## src/rtl/decay_interval_timer_pkg.sv

```systemverilog
// Shared definitions for the muon-decay interval timer and the histogram logic that consumes its results.
package decay_interval_timer_pkg;

   typedef enum logic [1:0] {
      ST_IDLE  = 2'd0,
      ST_ARMED = 2'd1,
      ST_HOLD  = 2'd2
   } dit_state_e;

   localparam int DIT_COUNT_W   = 16;
   localparam int DIT_WINDOW    = 20000;
   localparam int DIT_DEAD_TIME = 4;
   localparam int DIT_MISS_W    = 8;

endpackage

```

## src/rtl/decay_interval_timer.sv

```systemverilog
// Turns start/stop coincidence pulse pairs into interval measurements on a valid/ready port,
// with a timeout flag and a saturating missed-event counter.
module decay_interval_timer
   import decay_interval_timer_pkg::*;
#(
   parameter int COUNT_W   = DIT_COUNT_W,
   parameter int WINDOW    = DIT_WINDOW,
   parameter int DEAD_TIME = DIT_DEAD_TIME,
   parameter int MISS_W    = DIT_MISS_W
) (
   input  logic               clk,
   input  logic               rst_n,
   input  logic               event_pulse,
   output logic [COUNT_W-1:0] interval,
   output logic               interval_valid,
   input  logic               interval_ready,
   output logic               timeout_pulse,
   output logic               busy,
   output logic [MISS_W-1:0]  missed_count
);

   localparam logic [COUNT_W-1:0] CNT_ZERO = {COUNT_W{1'b0}};
   localparam logic [COUNT_W-1:0] CNT_ONE  = COUNT_W'(1);
   localparam logic [COUNT_W-1:0] DEAD_C   = COUNT_W'(DEAD_TIME);
   localparam logic [COUNT_W-1:0] WIN_LAST = COUNT_W'(WINDOW - 1);
   localparam logic [MISS_W-1:0]  MISS_MAX = {MISS_W{1'b1}};
   localparam logic [MISS_W-1:0]  MISS_ONE = MISS_W'(1);

   dit_state_e         state_q, state_d;
   logic [COUNT_W-1:0] cnt_q, cnt_d;
   logic [COUNT_W-1:0] interval_q, interval_d;
   logic               valid_q, valid_d;
   logic               timeout_q, timeout_d;
   logic               busy_q, busy_d;
   logic [MISS_W-1:0]  missed_q, missed_d;
   logic               handshake_s;

   // Next-state, counter, capture and bookkeeping.
   // A start loads 1 so the counter always equals cycles elapsed since the start cycle.
   always_comb begin
      state_d     = state_q;
      cnt_d       = cnt_q;
      interval_d  = interval_q;
      timeout_d   = 1'b0;
      missed_d    = missed_q;
      handshake_s = valid_q & interval_ready;

      case (state_q)
         ST_IDLE: begin
            if (event_pulse) begin
               state_d = ST_ARMED;
               cnt_d   = CNT_ONE;
            end else begin
               cnt_d   = CNT_ZERO;
            end
         end
         ST_ARMED: begin
            // An accepted stop takes priority over the timeout in the same cycle.
            if (event_pulse && (cnt_q >= DEAD_C)) begin
               state_d    = ST_HOLD;
               interval_d = cnt_q;
               cnt_d      = CNT_ZERO;
            end else if (cnt_q == WIN_LAST) begin
               state_d    = ST_IDLE;
               timeout_d  = 1'b1;
               cnt_d      = CNT_ZERO;
            end else begin
               cnt_d      = cnt_q + CNT_ONE;
            end
         end
         ST_HOLD: begin
            if (handshake_s) begin
               if (event_pulse) begin
                  state_d = ST_ARMED;
                  cnt_d   = CNT_ONE;
               end else begin
                  state_d = ST_IDLE;
               end
            end else if (event_pulse && (missed_q != MISS_MAX)) begin
               missed_d = missed_q + MISS_ONE;
            end else begin
               missed_d = missed_q;
            end
         end
         default: begin
            state_d = ST_IDLE;
            cnt_d   = CNT_ZERO;
         end
      endcase

      valid_d = (state_d == ST_HOLD);
      busy_d  = (state_d != ST_IDLE);
   end

   // State, counter, capture register and registered outputs.
   always_ff @(posedge clk or negedge rst_n) begin
      if (!rst_n) begin
         state_q    <= ST_IDLE;
         cnt_q      <= CNT_ZERO;
         interval_q <= CNT_ZERO;
         valid_q    <= 1'b0;
         timeout_q  <= 1'b0;
         busy_q     <= 1'b0;
         missed_q   <= {MISS_W{1'b0}};
      end else begin
         state_q    <= state_d;
         cnt_q      <= cnt_d;
         interval_q <= interval_d;
         valid_q    <= valid_d;
         timeout_q  <= timeout_d;
         busy_q     <= busy_d;
         missed_q   <= missed_d;
      end
   end

   assign interval       = interval_q;
   assign interval_valid = valid_q;
   assign timeout_pulse  = timeout_q;
   assign busy           = busy_q;
   assign missed_count   = missed_q;

endmodule

```

## config.mk

```make
export PLATFORM = asap7
export DESIGN_NAME = decay_interval_timer
export DESIGN_NICKNAME = d
export VERILOG_FILES = /design/src/rtl/decay_interval_timer_pkg.sv /design/src/rtl/decay_interval_timer.sv
export SDC_FILE = /design/constraint.sdc
export NUM_CORES = 1
export LEC_CHECK = 0
export BUFFER_PORTS_ARGS = -buffer_cell BUFx2_ASAP7_75t_R
export CAP_MARGIN = 20
export CELL_PAD_IN_SITES_DETAIL_PLACEMENT = 1
export CELL_PAD_IN_SITES_GLOBAL_PLACEMENT = 2
export CORE_ASPECT_RATIO = 1.1
export CORE_MARGIN = 1
export CORE_UTILIZATION = 37
export CORNER = TC
export CTS_BUF_LIST = BUFx4_ASAP7_75t_R
export CTS_CLUSTER_DIAMETER = 10
export DETAILED_ROUTE_END_ITERATION = 7
export GPL_ROUTABILITY_DRIVEN = 1
export GPL_TIMING_DRIVEN = 0
export PLACE_DENSITY = 0.81
export SLEW_MARGIN = 20
export SYNTH_ARGS = -nofsm -noshare
export SYNTH_HDL_FRONTEND = slang
export SYNTH_SLANG_ARGS = --single-unit
export TNS_END_PERCENT = 1
```

## constraint.sdc

```tcl
# times in ps, capacitances in fF
create_clock -name clk -period 290 [get_ports clk]
set_input_delay 29 -clock clk [delete_from_list [all_inputs] [get_ports clk]]
set_output_delay 29 -clock clk [all_outputs]
set_load 2 [all_outputs]
```

=== Yosys cells after proc, flatten, opt, wreduce, memory -nomap -nowiden ===
Cells that the tools add are included.

* Word-level logic and storage cells: 41
* Bits in registers: 45

* Muxes and demuxes: 15
* Reductions and logical operators: 7
* $lt $le $gt $ge: 1
* Equal/unequal tests: 7
* Bitwise operators: 2
* $add $sub $neg: 2

{| class="wikitable"
|+ Operators by type and width
! kind !! count
|-
| $mux W16 || 4
|-
| $pmux W16 S3 || 1
|-
| $add A16 B1 Y16 const B || 1
|-
| $eq A16 B15 Y1 const B || 1
|-
| $ge A16 B3 Y1 const B || 1
|-
| $add A8 B1 Y8 const B || 1
|-
| $mux W2 || 4
|-
| $ne A8 B8 Y1 const B || 1
|-
| $pmux W2 S3 || 1
|-
| $mux W1 || 5
|-
| $eq A2 B2 Y1 const B || 2
|-
| $ne A2 B2 Y1 const B || 2
|-
| $reduce_and A2 Y1 || 2
|-
| $reduce_and A3 Y1 || 1
|-
| $eq A2 B1 Y1 const B || 1
|-
| $logic_and A1 B1 Y1 || 2
|-
| $logic_not A2 Y1 || 1
|-
| $reduce_bool A2 Y1 || 1
|-
| $and A1 B1 Y1 || 1
|-
| $not A1 Y1 || 1
|}

=== Longest topological paths before layout ===
Gate-level depths: netlist of the first run.

* Depth in word-level cells: 5
* Depth in mapped cells: 8
* Depth with buffers taken out: 5

=== Worst setup path after synthesis of the first run ===
OpenSTA, ideal clock, no wires.

* Path type: register to register
* Start point: register state_q[0]
* End point: register missed_q[7], in the netlist missed_count[7]
* Setup slack: 5.8 ps
* Data arrival time: 256.4 ps
* Stages on the path, launching flop included: 6
* Cells stage by stage: DFFASRHQNx1 > INVx2 > OR4x1 > OR4x1 > OR5x1 > OAI21x1

* Word-level cells in the longest chain between the ends: 2

{| class="wikitable"
|+ RTL lines
! element !! line !! RTL
|-
| start: declaration || decay_interval_timer.sv:29 || <nowiki>dit_state_e state_q, state_d;</nowiki>
|-
| start signal: assignment || decay_interval_timer.sv:106 || <nowiki>state_q <= state_d;</nowiki>
|-
| $eq A2 B2 Y1 || decay_interval_timer.sv:48 || <nowiki>case (state_q)</nowiki>
|-
| $reduce_and A3 Y1 (no source line) || n/a ||
|-
| end signal: assignment || decay_interval_timer.sv:104 || <nowiki>missed_q <= {MISS_W{1'b0}};</nowiki>
|-
| end signal: assignment || decay_interval_timer.sv:112 || <nowiki>missed_q <= missed_d;</nowiki>
|-
| end: declaration || decay_interval_timer.sv:35 || <nowiki>logic [MISS_W-1:0] missed_q, missed_d;</nowiki>
|}

No other way between the ends.
A chain may end at the register's enable or synchronous reset.

=== Final worst setup path of the first run ===
* Start point: register cnt_q[10]
* End point: register interval_q[15], in the netlist interval[15]

* Word-level cells in the longest chain between the ends: 3

{| class="wikitable"
|+ RTL lines
! element !! line !! RTL
|-
| start: declaration || decay_interval_timer.sv:30 || <nowiki>logic [COUNT_W-1:0] cnt_q, cnt_d;</nowiki>
|-
| start signal: assignment || decay_interval_timer.sv:107 || <nowiki>cnt_q <= cnt_d;</nowiki>
|-
| $ge A16 B3 Y1 || decay_interval_timer.sv:59 || <nowiki>if (event_pulse && (cnt_q >= DEAD_C)) begin</nowiki>
|-
| $logic_and A1 B1 Y1 || decay_interval_timer.sv:59 ||
|-
| $reduce_and A2 Y1 (no source line) || n/a ||
|-
| end signal: assignment || decay_interval_timer.sv:108 || <nowiki>interval_q <= interval_d;</nowiki>
|-
| end: declaration || decay_interval_timer.sv:31 || <nowiki>logic [COUNT_W-1:0] interval_q, interval_d;</nowiki>
|}

No other way between the ends.

==> results of run 1 <==
-- cells by family after synthesis --
group | after synthesis | synth area share, %
other | 1 | 0.135
AO/OA/AOI/OAI | 42 | 15.0
XOR/XNOR | 8 | 4.00
flip-flops | 44 | 51.5
AND/OR/NAND/NOR | 76 | 21.5
buffers and inverters | 46 | 7.92
-- cells in the mapped netlist (2+ instances only) --
library cell,instances,area [µm²]
OR4x1,6,0.612
NOR2x1,4,0.350
OR5x1,4,0.467
XNOR2x2,3,0.481
AND2x2,9,0.787
DFFASRHQNx1,44,16.7
AND5x1,3,0.350
NAND2x1,23,2.01
BUFx3,5,0.437
INVx1,33,1.44
BUFx2,5,0.365
XOR2x2,4,0.642
OAI21x1,10,1.17
OA21x2,19,1.94
OA211x2,7,0.816
AND4x1,2,0.204
OR2x2,4,0.350
AND3x1,9,0.787
AO31x2,2,0.467
OR3x1,12,1.05
-- flip-flops by register name (all words and copies together), names as in the netlist --
| name | flops |
|---|---|
| cnt_q | 16 |
| interval | 16 |
| missed_count | 8 |
| state_q | 2 |
| busy | 1 |
| timeout_pulse | 1 |
-- stage by stage --
step	power (W)	util [%]	area, µm²	setup WS [ps]	TNS, ps
floorplan	0.000466	-	34.3	5.80	0
global placement	0.000538	44.8	38.6	-8.38	-70.7
detailed placement	0.000542	44.8	38.6	-10.3	-114
CTS	0.000642	46.2	39.8	0.0438	0
global route	0.000664	46.4	39.9	-3.21	-33.6
finish	0.000635	46.4	39.9	4.48	0
-- critical path, delay by kind of cell, from the launching register on --
kind | cells | cell delay [ps]
AO/OA/AOI/OAI | 2 | 56
buffers and inverters | 2 | 62
flip-flops | 1 | 81
AND/OR/NAND/NOR | 3 | 69
-- cell type report --
class / count / area [µm²] / share of cell area, %
sequential: 44 / 16.7 / 41.8
timing repair buffer: 36 / 2.71 / 6.79
tie: 44 / 1.92 / 4.82
buffer: 12 / 1.14 / 2.85
clock buffer: 6 / 0.612 / 1.53
multi-input combinational: 126 / 13.2 / 32.9
tap: 72 / 2.10 / 5.26
inverter: 34 / 1.50 / 3.76
clock inverter: 2 / 0.131 / 0.328
-- layer usage --
metal	vias to the layer above	track usage, %
M1	843	-
M2	1227	12.5
M3	60	12.0
M4	20	1.54
M5	0	2.13
M6	0	0
M7	-	0
-- repair_timing --
item | in CTS | in global routing
resized for setup | 2 | 3
pin swaps | 0 | 9
hold endpoints to repair | 0 | 0
endpoints found under the setup margin | 19 | 23
setup buffers | 5 | 1
-- power breakdown --
group	switching, W	internal, W	leakage, nW	total, W
clock network	0.0000580	0.0000397	0.844	0.0000977
logic	0.000145	0.000145	20.7	0.000289
registers	0.0000267	0.000222	7.21	0.000249
total	0.000229	0.000406	28.7	0.000635
-- how the worst max path moves through the flow --
stage | endpoint | cells after the start | from
2_1_floorplan | missed_count[7] | 5 | state_q[0]
3_3_place_gp | missed_count[7] | 5 | state_q[0]
3_5_place_dp | interval[14] | 7 | cnt_q[5]
4_1_cts | missed_count[7] | 4 | state_q[1]
5_1_grt | interval[15] | 7 | cnt_q[8]
6_report | interval[15] | 7 | cnt_q[10]
==> impl_metrics.tcl, run 1 <==
set metrics [dict create \
    cp_cell_sequence "AND4x1, NAND2x1, OA211x2, BUFx2, BUFx3, NAND2x1, OA21x2" \
    finalClockSkew_ps 3.67 \
    dr.pass1.iters 4 \
    rr_startpoint "cnt_q[10]" \
    clk_pin_slew_ps 25 \
    mostFrequentLayoutCells "44 x DFFASRHQNx1, 44 x TIEHIx1, 34 x BUFx2" \
    io_buffers 30 \
    clk_latency_ps 57 \
    whs_ps 3.55 \
    min_path_type "input port to asynchronous set/reset pin" \
    cts_max_level 2 \
    gp_congestion 0.498 \
    worst-r2r-setup-slack_ps 4 \
    antennaDiodeCount 0 \
    wirelength_um 569 \
    ys_seq_area_share_pct 51.5 \
    top_layer_used "M5" \
    cts_buffers 5 \
    grt_pass1_vias 2101 \
    m2Wirelength_um 234 \
    dp_hpwl_um 424 \
    drv_cap 0 \
    first_iter_violations 42 \
    async_reset_ff_share_pct 100 \
    crit_slowest_cell "DFFASRHQNx1" \
    row_count 36 \
    critical_path_required_ps 331 \
    relSlewSlack_pct 39.0 \
    drtAntennaViolNets 0 \
    track_usage_pct 5.76 \
    r2r_cells 7 \
    p_leak_nw 28.7 \
    worstReg2RegEnd "interval[15]" \
    die_x_um 10.9 \
    syn_area_per_cell_um2 0.149 \
    wl_per_cell_um 1.51 \
    setup_viol 0 \
    wl_m3_um 290 \
    cts_tree "built" \
    drive_above_1_share_pct 35.2 \
    nFillCells 588 \
    clock_path_buffers 2 \
    hold_viol 0 \
    cp_max_fo 10 \
    synth.cell_area_um2 32.4 \
    tightest_slew_ps 195 \
    maxSlewViolCount 0 \
    clock.fmax_mhz 3500 \
    core-area_um2 86.1 \
    gr-total-overflow 0 \
    synth.distinct_cells 29 \
    io_pins 31 \
    period_minus_slack_ps 286 \
    powerDensity_nw_per_um2 15900 \
    syn2layout_area_growth_pct 23.3 \
    ir_drop_mv 3.99 \
    die-area_um2 129 \
    outcome "complete, no violations" \
    rsz0062_at_grt "true" \
    cts_sinks 44 \
    via_per_inst 5.72 \
    syn_inst 217 \
    crit_path_end_kind "flip-flop" \
    worstSetupPathType "flip-flop to flip-flop" \
    ys.warnings.count 1 \
    cp_common_cell "NAND2x1" \
    layout.cells.non_filler 376 \
    worstPathArrival_ps 327 \
    num_vias 2150 \
    die_y_um 11.8 \
    synth_seq_cells 44 \
    nets 307 \
    cpPeakStageDelay_ps 81 \
    drcViolationCount 0 \
    start_util_pct 37.7 \
    placed_cells 362 \
    m4_length_um 24 \
    postCtsHoldBufs 0 \
    synth_top_flop_cell "DFFASRHQNx1" \
    fin_crit_sh_pct 98.5 \
    grt_pass1_wl_um 958 \
    clockRootBuffer "BUFx4" \
    cp-start-kind "flip-flop" \
    grt_max_degree 45 \
]
No activity file was read; power rests on OpenSTA's default activity.
==> run 2: changes to the inputs <==
--- a/config.mk
+++ b/config.mk
@@ -10,11 +10,12 @@
 export CELL_PAD_IN_SITES_DETAIL_PLACEMENT = 1
 export CELL_PAD_IN_SITES_GLOBAL_PLACEMENT = 2
 export CORE_ASPECT_RATIO = 1.1
-export CORE_MARGIN = 1
+export CORE_MARGIN = 1.2
 export CORE_UTILIZATION = 37
 export CORNER = TC
 export CTS_BUF_LIST = BUFx4_ASAP7_75t_R
 export CTS_CLUSTER_DIAMETER = 10
+export CTS_CLUSTER_SIZE = 12
 export DETAILED_ROUTE_END_ITERATION = 7
 export GPL_ROUTABILITY_DRIVEN = 1
 export GPL_TIMING_DRIVEN = 0
==> impl_metrics.tcl, run 2 (synthesized netlist as in run 1, its figures left out) <==
set metrics [dict create \
    outcome "complete, no violations" \
    clk_pin_slew_ps 27 \
    rr_startpoint "cnt_q[1]" \
    cp_max_fo 9 \
    crit_path_end_kind "flip-flop" \
    antennaDiodeCount 0 \
    grt_pass1_wl_um 964 \
    syn2layout_area_growth_pct 25.8 \
    cp-start-kind "flip-flop" \
    postCtsHoldBufs 0 \
    drv_cap 0 \
    dp_hpwl_um 422 \
    period_minus_slack_ps 285 \
    die_x_um 11.3 \
    startpoint "cnt_q[1]" \
    rsz0062_at_grt "true" \
    worst-r2r-setup-slack_ps 5 \
    setup_viol 0 \
    worstReg2RegEnd "cnt_q[15]" \
    core-area_um2 83.7 \
    gp_congestion 0.517 \
    die_y_um 12.2 \
    drive_above_1_share_pct 36.6 \
    nets 317 \
    cts_max_level 2 \
    start_util_pct 38.7 \
    io_pins 31 \
    first_iter_violations 41 \
    cts_sinks 44 \
    r2r_cells 6 \
    clockRootBuffer "BUFx4" \
    cts_tree "built" \
    relSlewSlack_pct 39.3 \
    tightest_slew_ps 194 \
    fin_crit_sh_pct 98.4 \
    clock.fmax_mhz 3510 \
    layout.cells.non_filler 384 \
    track_usage_pct 5.35 \
    cts_buffers 5 \
    hold_viol 0 \
    wirelength_um 575 \
    placed_cells 360 \
    num_vias 2153 \
    nFillCells 580 \
    powerDensity_nw_per_um2 15700 \
    gr-total-overflow 0 \
    grt_max_degree 45 \
    min_path_type "input port to asynchronous set/reset pin" \
    row_count 35 \
    clock_path_buffers 2 \
    grt_pass1_vias 2187 \
    die-area_um2 138 \
    dr.pass1.iters 4 \
    worstPathArrival_ps 337 \
    final_area_um2 40.8 \
    finalClockSkew_ps 4.16 \
    worstSetupPathType "flip-flop to flip-flop" \
    clk_latency_ps 57 \
    ir_drop_mv 3.30 \
    p_leak_nw 30.8 \
    critical_path_required_ps 342 \
    whs_ps 2.63 \
    drcViolationCount 0 \
    placed_area_um2 38.5 \
    mostFrequentLayoutCells "44 x DFFASRHQNx1, 44 x TIEHIx1, 34 x BUFx2" \
    io_buffers 30 \
    via_per_inst 5.61 \
    drtAntennaViolNets 0 \
    wl_per_cell_um 1.50 \
    maxSlewViolCount 0 \
]
==> run 2: final cells by class <==
cell class | count | area (µm²) | area share [%]
Tap cell | 70 | 2.04 | 5.01
Tie cell | 44 | 1.92 | 4.72
Buffer | 12 | 1.20 | 2.93
Clock buffer | 5 | 0.510 | 1.25
Clock inverter | 3 | 0.219 | 0.536
Timing Repair Buffer | 46 | 3.59 | 8.80
Sequential cell | 44 | 16.7 | 40.9
Inverter | 34 | 1.50 | 3.68
Multi-Input combinational cell | 126 | 13.1 | 32.2
==> run 2: timing repair <==
item                       4_1_cts  5_1_grt
setup endpoints to repair       19       22
pin swaps                        3        3
gates resized for setup          1        3
setup buffers                    8        8
==> run 2: routing by layer <==
metal / track usage (%) / vias to the layer above / wire [µm]
M7: 0 / - / 0
M6: 0 / 0 / 0
M5: 1.46 / 0 / 16
M4: 2.13 / 16 / 47
M3: 11.5 / 80 / 287
M2: 11.0 / 1194 / 224
M1: - / 863 / -
==> run 2: worst max-delay path by stage <==
stage                            to  slack [ps]  cells past startpoint
floorplan           missed_count[7]           6                      5
global route           interval[14]          -1                      7
CTS                     interval[9]           3                      7
finish                    cnt_q[15]           5                      6
global placement    missed_count[7]          -9                      5
detailed placement  missed_count[7]          -9                      5
==> run 2: worst max-delay path, cell delays in order (launching register included) <==
cell and delay, ps:
DFFASRHQNx1 84, OR4x1 50, AO31x2 31, OR2x2 27, BUFx6f 21, OR3x1 29
OA211x2 35
==> run 2: metrics by stage <==
| step | setup TNS [ps] | util (%) | total power, W | setup WS, ps |
|---|---|---|---|---|
| 4_1_cts | 0 | 47.8 | 0.000642 | 2.53 |
| 5_1_grt | -3.94 | 48.7 | 0.000668 | -1.02 |
| 3_5_place_dp | -97.7 | 46.0 | 0.000543 | -9.38 |
| 3_3_place_gp | -78.1 | 46.0 | 0.000539 | -9.22 |
| 6_report | 0 | 48.7 | 0.000639 | 4.76 |
| 2_1_floorplan | 0 | - | 0.000466 | 5.80 |
==> run 2: report_power, final <==
| part | switching, W | total, W | internal [W] | leakage [nW] |
|---|---|---|---|---|
| Clock | 0.0000598 | 0.0000952 | 0.0000353 | 0.827 |
| Sequential | 0.0000243 | 0.000246 | 0.000222 | 7.21 |
| Combinational | 0.000148 | 0.000297 | 0.000149 | 22.8 |
==> run 3: changes to the inputs <==
--- a/config.mk
+++ b/config.mk
@@ -11,7 +11,7 @@
 export CELL_PAD_IN_SITES_GLOBAL_PLACEMENT = 2
 export CORE_ASPECT_RATIO = 1.1
 export CORE_MARGIN = 1.2
-export CORE_UTILIZATION = 37
+export CORE_UTILIZATION = 41
 export CORNER = TC
 export CTS_BUF_LIST = BUFx4_ASAP7_75t_R
 export CTS_CLUSTER_DIAMETER = 10
@@ -19,7 +19,8 @@
 export DETAILED_ROUTE_END_ITERATION = 7
 export GPL_ROUTABILITY_DRIVEN = 1
 export GPL_TIMING_DRIVEN = 0
-export PLACE_DENSITY = 0.81
+export PLACE_DENSITY = 0.85
+export SETUP_SLACK_MARGIN = 5.0
 export SLEW_MARGIN = 20
 export SYNTH_ARGS = -nofsm -noshare
 export SYNTH_HDL_FRONTEND = slang
==> constraint.sdc (replaced) <==
# times in ps, capacitances in fF
create_clock -name clk -period 280 [get_ports clk]
set_input_delay 28 -clock clk [delete_from_list [all_inputs] [get_ports clk]]
set_output_delay 28 -clock clk [all_outputs]
set_load 2 [all_outputs]
==> impl_metrics.tcl, run 3 (synthesized netlist as in run 1, its figures left out) <==
set metrics [dict create \
    whs_ps 1.40 \
    gr-total-overflow 0 \
    setup_viol 0 \
    start_util_pct 43.2 \
    clock.fmax_mhz 3640 \
    hold_viol 0 \
    ir_drop_mv 3.62 \
    cts_sinks 44 \
    tightest_slew_ps 193 \
    rr_startpoint "cnt_q[0]" \
    r2r_cells 7 \
    wirelength_um 604 \
    grt_pass1_vias 2169 \
    min_path_type "input port to asynchronous set/reset pin" \
    crit_path_end_kind "flip-flop" \
    num_vias 2239 \
    crit_slowest_cell "DFFASRHQNx1" \
    p_leak_nw 32.2 \
    rsz0062_at_grt "true" \
    drive_above_1_share_pct 38.4 \
    nets 323 \
    worst-r2r-setup-slack_ps 5 \
    die_y_um 11.7 \
    relSlewSlack_pct 39.7 \
    mostFrequentLayoutCells "44 x DFFASRHQNx1, 44 x TIEHIx1, 32 x INVx1, 32 x BUFx2, 26 x BUFx3" \
    outcome "complete, no violations" \
    cts_max_level 2 \
    dr.pass1.iters 2 \
    drcViolationCount 0 \
    cp_max_fo 9 \
    clock_path_buffers 2 \
    drtAntennaViolNets 0 \
    track_usage_pct 5.99 \
    core-area_um2 75.1 \
    clockRootBuffer "BUFx4" \
    antennaDiodeCount 0 \
    first_iter_violations 66 \
    critical_path_required_ps 331 \
    postCtsHoldBufs 0 \
    dp_hpwl_um 437 \
    cpPeakStageDelay_ps 64 \
    die_x_um 10.9 \
    multi_input_area_um2 13.1 \
    cp_common_cell "BUFx6f" \
    worstSetupPathType "flip-flop to flip-flop" \
    io_pins 31 \
    maxSlewViolCount 0 \
    worstPathArrival_ps 326 \
    drv_cap 0 \
    fin_crit_sh_pct 98.1 \
    cts_tree "built" \
    syn2layout_area_growth_pct 27.6 \
    nFillCells 568 \
    worstReg2RegEnd "cnt_q[15]" \
    grt_max_degree 45 \
    wl_per_cell_um 1.56 \
    io_buffers 30 \
    powerDensity_nw_per_um2 16400 \
    die-area_um2 128 \
    gp_congestion 0.515 \
    cts_buffers 5 \
    grt_pass1_wl_um 1010 \
    seq_area_um2 16.7 \
    clk_pin_slew_ps 26 \
    period_minus_slack_ps 275 \
    clk_latency_ps 57 \
    cp_cell_sequence "BUFx6f, OR4x1, AO31x2, OR2x2, BUFx6f, OR3x1, OA211x2" \
    via_per_inst 5.80 \
    final_core_util_pct 55.1 \
    finalClockSkew_ps 3.83 \
    row_count 33 \
    cp-start-kind "flip-flop" \
    power_w 0.000677 \
]
## run 3: what timing repair did
item                                    CTS  global route
endpoints found under the setup margin   32            30
cloned                                    0             1
hold endpoints to repair                  0             0
setup buffers                            14             8
pin swaps                                 5             9
gates resized for setup                   6             7
## run 3: layout make-up
type / count / area share, %
plain buffers: 11 / 2.96
clock buffers: 5 / 1.23
clock inverters: 3 / 0.529
inverters: 34 / 3.67
multi-input cells: 126 / 31.8
flip-flops and latches: 44 / 40.3
well taps: 66 / 4.65
tie cells: 44 / 4.65
repair buffers: 53 / 10.2
## run 3: power breakdown
group | switching [W] | total (W) | internal (W)
registers | 0.0000232 | 0.000253 | 0.000230
clock network | 0.0000620 | 0.0000986 | 0.0000366
logic | 0.000160 | 0.000325 | 0.000165
total | 0.000245 | 0.000677 | 0.000432
## run 3: critical path: cells and delay by family, from the launching register on
kind	cells	cell delay, ps
compound gates	2	66
buf+inv	2	44
flops	1	64
simple gates	3	94
## run 3: worst max-delay path by stage
stage                           from              end  depth (start not counted)
after floorplan           state_q[0]  missed_count[7]                          5
after global placement      cnt_q[5]     interval[14]                          7
after detailed placement    cnt_q[5]     interval[14]                          7
after CTS                 state_q[1]  missed_count[7]                          4
after global routing        cnt_q[2]         cnt_q[7]                          5
final                       cnt_q[0]        cnt_q[15]                          7
## run 3: layer usage
layer / GRT usage (%) / routed length (µm) / vias up
M4: 2.10 / 37 / 17
M6: 0 / 0 / 0
M5: 1.79 / 17 / 0
M7: 0 / 0 / -
M1: - / - / 875
M2: 13.1 / 243 / 1267
M3: 12.2 / 306 / 80
## run 3: per-stage QoR
stage,cell area (µm²),setup slack [ps],instances,TNS [ps]
2_1_floorplan,34.3,2.39,260,0
3_3_place_gp,38.4,-16.5,356,-237
3_5_place_dp,38.4,-19.6,356,-296
4_1_cts,40.5,0.400,378,0
5_1_grt,41.4,-2.53,386,-5.39
6_report,41.4,5.44,386,0
